==> src/rtl/mem_arbiter.sv <==
// Round-robin arbiter sharing one single-port memory between the fetch (I)
// and load/store (D) ports; one full request/ack handshake per transaction.
module mem_arbiter #(
  parameter int LATENCY = 1,
  parameter int ADDR_W  = 32
) (
  input  logic              CLK,
  input  logic              RESET,
  input  logic              i_req,
  input  logic [ADDR_W-1:0] i_addr,
  output logic [31:0]       i_rdata,
  output logic              i_ack,
  input  logic              d_req,
  input  logic [ADDR_W-1:0] d_addr,
  input  logic [31:0]       d_wdata,
  input  logic [3:0]        d_wmask,
  output logic [31:0]       d_rdata,
  output logic              d_ack,
  output logic [ADDR_W-1:0] mem_addr,
  output logic [31:0]       mem_wdata,
  output logic [3:0]        mem_wmask,
  output logic              mem_rstrb,
  input  logic [31:0]       mem_rdata,
  output logic              busy
);

  typedef enum logic [1:0] {
    IDLE  = 2'd0,
    ISSUE = 2'd1,
    WAIT  = 2'd2,
    RESP  = 2'd3
  } state_t;

  localparam logic PORT_I = 1'b0;
  localparam logic PORT_D = 1'b1;
  localparam logic [3:0] LAT_M1 = 4'(LATENCY - 1);

  state_t            state_q, state_d;
  logic              last_grant_q, last_grant_d;
  logic              gnt_q, gnt_d;
  logic [3:0]        cnt_q, cnt_d;
  logic              ack_ph_q, ack_ph_d;
  logic [3:0]        wmask_hold_q, wmask_hold_d;
  logic [ADDR_W-1:0] mem_addr_q, mem_addr_d;
  logic [31:0]       mem_wdata_q, mem_wdata_d;
  logic [3:0]        mem_wmask_q, mem_wmask_d;
  logic              mem_rstrb_q, mem_rstrb_d;
  logic [31:0]       i_rdata_q, i_rdata_d;
  logic [31:0]       d_rdata_q, d_rdata_d;
  logic              i_ack_q, i_ack_d;
  logic              d_ack_q, d_ack_d;
  logic              busy_q, busy_d;
  logic              winner;
  logic [3:0]        win_mask;

  // On a tie the port that did not win last time is served.
  function automatic logic pick_winner(input logic ireq, input logic dreq,
                                       input logic last);
    if (ireq && dreq) return ~last;
    return dreq ? PORT_D : PORT_I;
  endfunction

  always_comb begin
    state_d      = state_q;
    last_grant_d = last_grant_q;
    gnt_d        = gnt_q;
    cnt_d        = cnt_q;
    ack_ph_d     = ack_ph_q;
    wmask_hold_d = wmask_hold_q;
    mem_addr_d   = mem_addr_q;
    mem_wdata_d  = mem_wdata_q;
    mem_wmask_d  = 4'h0;
    mem_rstrb_d  = 1'b0;
    i_rdata_d    = i_rdata_q;
    d_rdata_d    = d_rdata_q;
    i_ack_d      = 1'b0;
    d_ack_d      = 1'b0;
    winner       = PORT_I;
    win_mask     = 4'h0;

    case (state_q)
      IDLE: begin
        if (i_req || d_req) begin
          winner       = pick_winner(i_req, d_req, last_grant_q);
          gnt_d        = winner;
          last_grant_d = winner;
          if (winner == PORT_D) begin
            mem_addr_d  = d_addr;
            mem_wdata_d = d_wdata;
            win_mask    = d_wmask;
          end else begin
            mem_addr_d  = i_addr;
            mem_wdata_d = 32'h0;
            win_mask    = 4'h0;
          end
          wmask_hold_d = win_mask;
          // Strobes are registered, so they are raised here to be live in ISSUE.
          mem_rstrb_d  = (win_mask == 4'h0);
          mem_wmask_d  = win_mask;
          state_d      = ISSUE;
        end
      end
      ISSUE: begin
        cnt_d    = LAT_M1;
        ack_ph_d = 1'b0;
        state_d  = (LAT_M1 == 4'd0) ? RESP : WAIT;
      end
      WAIT: begin
        cnt_d = cnt_q - 4'd1;
        if (cnt_q <= 4'd1) state_d = RESP;
      end
      RESP: begin
        if (!ack_ph_q) begin
          // First RESP cycle: mem_rdata is valid now; capture and schedule ack.
          ack_ph_d = 1'b1;
          if (gnt_q == PORT_D) begin
            d_ack_d = 1'b1;
            if (wmask_hold_q == 4'h0) d_rdata_d = mem_rdata;
          end else begin
            i_ack_d   = 1'b1;
            i_rdata_d = mem_rdata;
          end
        end else begin
          ack_ph_d = 1'b0;
          state_d  = IDLE;
        end
      end
      default: state_d = IDLE;
    endcase

    busy_d = (state_d != IDLE);
  end

  always_ff @(posedge CLK) begin
    if (RESET) begin
      state_q      <= IDLE;
      last_grant_q <= PORT_D;
      gnt_q        <= PORT_I;
      cnt_q        <= 4'd0;
      ack_ph_q     <= 1'b0;
      wmask_hold_q <= 4'h0;
      mem_addr_q   <= '0;
      mem_wdata_q  <= 32'h0;
      mem_wmask_q  <= 4'h0;
      mem_rstrb_q  <= 1'b0;
      i_rdata_q    <= 32'h0;
      d_rdata_q    <= 32'h0;
      i_ack_q      <= 1'b0;
      d_ack_q      <= 1'b0;
      busy_q       <= 1'b0;
    end else begin
      state_q      <= state_d;
      last_grant_q <= last_grant_d;
      gnt_q        <= gnt_d;
      cnt_q        <= cnt_d;
      ack_ph_q     <= ack_ph_d;
      wmask_hold_q <= wmask_hold_d;
      mem_addr_q   <= mem_addr_d;
      mem_wdata_q  <= mem_wdata_d;
      mem_wmask_q  <= mem_wmask_d;
      mem_rstrb_q  <= mem_rstrb_d;
      i_rdata_q    <= i_rdata_d;
      d_rdata_q    <= d_rdata_d;
      i_ack_q      <= i_ack_d;
      d_ack_q      <= d_ack_d;
      busy_q       <= busy_d;
    end
  end

  assign i_rdata   = i_rdata_q;
  assign i_ack     = i_ack_q;
  assign d_rdata   = d_rdata_q;
  assign d_ack     = d_ack_q;
  assign mem_addr  = mem_addr_q;
  assign mem_wdata = mem_wdata_q;
  assign mem_wmask = mem_wmask_q;
  assign mem_rstrb = mem_rstrb_q;
  assign busy      = busy_q;

  // Structural invariants of the handshake.
  a_ack_onehot: assert property (@(posedge CLK) disable iff (RESET)
    !(i_ack_q && d_ack_q));
  a_strobe_excl: assert property (@(posedge CLK) disable iff (RESET)
    !(mem_rstrb_q && (mem_wmask_q != 4'h0)));
  a_strobe_issue: assert property (@(posedge CLK) disable iff (RESET)
    (mem_rstrb_q || (mem_wmask_q != 4'h0)) |-> (state_q == ISSUE));

endmodule

==> config.mk <==
export PLATFORM = asap7
export DESIGN_NAME = mem_arbiter
export DESIGN_NICKNAME = d
export VERILOG_FILES = /design/src/rtl/mem_arbiter.sv
export SDC_FILE = /design/constraint.sdc
export NUM_CORES = 1
export LEC_CHECK = 0
export BUFFER_PORTS_ARGS = -buffer_cell BUFx2_ASAP7_75t_R
export CORE_UTILIZATION = 40
export CORNER = WC
export DETAILED_ROUTE_END_ITERATION = 12
export GPL_ROUTABILITY_DRIVEN = 0
export PLACE_DENSITY = 0.67
export SLEW_MARGIN = 40
export SYNTH_ARGS = -nofsm -noshare
export SYNTH_HDL_FRONTEND = slang
export SYNTH_SLANG_ARGS = --single-unit
==> constraint.sdc <==
# times in ps, capacitances in fF
create_clock -name CLK -period 720 [get_ports CLK]
set_input_delay 108 -clock CLK [delete_from_list [all_inputs] [get_ports CLK]]
set_output_delay 108 -clock CLK [all_outputs]
set_load 1 [all_outputs]
==> flow_summary.yaml <==
outcome:
  outcome: "completed"
placed_design:
  portBuffers: 271
  dp_hpwl_um: 1500
  placed_area_um2: 109
  pre_cts_ws_ps: 225
clock_network:
  cts_tree: "built"
  clk_latency_ps: 124
  postCtsHoldBufs: 0
  numCtsBuffers: 17
  cts_resized: 0
  clockBufferDepth: 2
  cts_setup_buffers: 0
  cts_sinks: 149
  htreeDepth: 4
  clk_pin_slew_worst_paths_ps: 28
  cts-root-buf: "BUFx4"
setup_path:
  critPathKind: "reg2reg"
  critPathLaunch: "state_q[0]"
  crit_fanout: 15
  cp-start-kind: "flip-flop"
  r2r_start: "state_q[0]"
  cp_data_required_time_ps: 821
  endpoint_kind: "flip-flop"
  arrival_ps: 572
power_and_ir_drop:
  pwr-share-seq_pct: 46.0
  intPower_uw: 340
  p_leak_nw: 1590
  p_sw_uw: 131
  switching_share_pct: 27.7
  power.total_uw: 473
  power_density_nw_per_um2: 4040
  clockPowerShare_pct: 39.0
  combPwrFrac_pct: 14.9
  ir_worst_vdd_mv: 1.62
floorplanning:
  die_area_um2: 301
  die_w_um: 17.4
  core_um2: 231
  rows: 56
  die_h_um: 17.4
  initial_core_util_pct: 40.8
  ioPinCount: 272
global_routing:
  grt_overflow_total: 0
  grt_pass1_wl_um: 3230
  grt_usage_pct: 8.28
  grt_pass1_vias: 6577
  grt_max_degree: 54
timing:
  min_period_ps: 471
  setup_ws_ps: 249
  max_slew_margin_pct: 44.1
  fin_setup_tns_ps: 0
  report.final.slew_viol_count: 0
  skew_ps: 8.26
  rsz0062_at_grt: "false"
  tightest_slew_ps: 179
  hold_violations: 0
  max_clock_freq_mhz: 2120
  fin_crit_sh_pct: 65.4
  setup-violations-final: 0
routing:
  dr.pass1.iters: 4
  wl_per_cell_um: 1.97
  routed_wl_um: 2080
  drtIter0Drc: 167
  viasPerCell: 6.42
  vias: 6775
  ant_nets: 0
  drc_errors: 0
cells_and_area:
  final_cell_mix: "BUFx2, INVx1, DFFHQNx1, OA211x2, AO22x1"
  drive_gt1_share_pct: 51.1
  finalNetCount: 1066
  fin_area_um2: 117
  area_growth_pct: 23.9
  antennaDiodeCount: 0
  layout_commonest_cell: "BUFx2"
logic_synthesis:
  yosysWarnings: 1
  synth_seq_area_share_pct: 46.1
  synthTopCellsByArea: "DFFHQNx1, OA211x2, AO22x1"
  syn_nets: 868
  synth_top_area_cell: "DFFHQNx1"
  avgSynthCellArea_um2: 0.129
  syn-cell-area_um2: 94.3
  synth_cell_type_count: 27
  syn_inst: 732
  ys_seq_elements: 149
  yosys.area.top_type_share_pct: 46.1
run:
  max_cap_viol_count: 0
worst_hold_path:
  min_path_type: "in2reg"
  hold_path_startpoint: "d_wdata[5]"
[path summary, 6_finish.rpt]
| path | end | slack (ps) | cells past startpoint |
|---|---|---|---|
| setup / recovery | d_rdata[28] | 249 | 7 |
| hold / removal | mem_wdata[5] | 10 | 2 |
| setup reg to reg | d_rdata[28] | 249 | 7 |
| hold reg to reg | d_ack | 95 | 2 |
[layout make-up]
class / instances / area, um2
fill: 1185 / 114
timing repair buffer: 295 / 22.4
sequential: 149 / 43.4
inverter: 153 / 6.71
clock buffer: 17 / 3.37
clock inverter: 15 / 3.65
multi-input combinational: 314 / 34.0
tap: 112 / 3.27
[metrics by stage]
| stage | utilization [%] | hold slack [ps] | std cells |
|---|---|---|---|
| 3_5_place_dp | 47.1 | 95.8 | 1015 |
| 6_report | 50.6 | 10.0 | 1055 |
| 2_1_floorplan | - | 91.8 | 732 |
| 5_1_grt | 50.6 | 1.57 | 1055 |
| 4_1_cts | 50.1 | 8.12 | 1047 |
| 3_3_place_gp | 46.8 | 96.4 | 1009 |
[metal layers]
layer / global-route usage (%) / wire length (um) / share of wire, % / vias up
M7: 0 / 0 / 0 / -
M6: 0 / 0 / 0 / 0
M5: 3.01 / 101 / 4.9 / 0
M4: 6.58 / 359 / 17 / 132
M3: 13.8 / 820 / 39 / 491
M2: 18.0 / 800 / 38 / 3407
M1: - / - / - / 2745
[state kept, by name (all words and copies together), names as in the netlist, 2 cells and up]
name / count
cnt_q: 4
d_rdata: 32
i_rdata: 32
mem_addr: 32
mem_wdata: 32
mem_wmask: 4
state_q: 2
wmask_hold_q: 4
[synthesized netlist by cell type]
cell      instances
AND2x2            5
AND3x1            4
AND4x1            5
AND5x1            1
AO21x1           37
AO22x1           58
AO22x2           10
AO32x1            1
AOI211x1          2
AOI21x1           1
BUFx12f           2
BUFx2            42
BUFx3            67
BUFx4f            1
BUFx6f            4
DFFHQNx1        149
INVx1           153
NAND2x1          35
NOR2x1            5
NOR3x1            1
OA211x2          96
OA21x2            8
OAI21x1           1
OR2x2            34
OR3x1             7
OR4x1             2
XOR2x2            1
[worst max-delay path, stage by stage, from the launching register on]
cell and delay [ps]:
DFFHQNx1 140, NOR2x1 60, NAND2x1 39, OR3x1 31, BUFx2 49, BUFx6f 44, BUFx6f 36, OA211x2 44
[power groups by stage]
stage / Combinational [mW] / Clock (mW) / Sequential [mW]
6_report: 0.0705 / 0.185 / 0.218
3_3_place_gp: 0.0688 / 0 / 0.224
5_1_grt: 0.0748 / 0.193 / 0.218
3_5_place_dp: 0.0699 / 0 / 0.224
4_1_cts: 0.0703 / 0.187 / 0.218
2_1_floorplan: 0.0522 / 0 / 0.223
[kinds of logic (layout without fill, tap and decap cells)]
family | count (synthesis) | count (layout) | share of synthesized area (%)
DFF | 149 | 149 | 46.1
xor gates and xnor gates | 1 | 1 | 0.170
AOI/OAI and AO/OA | 214 | 214 | 26.5
buffers and inverters | 269 | 480 | 17.9
and+or+nand+nor | 99 | 99 | 9.40
(Power assumes the default switching activity.)
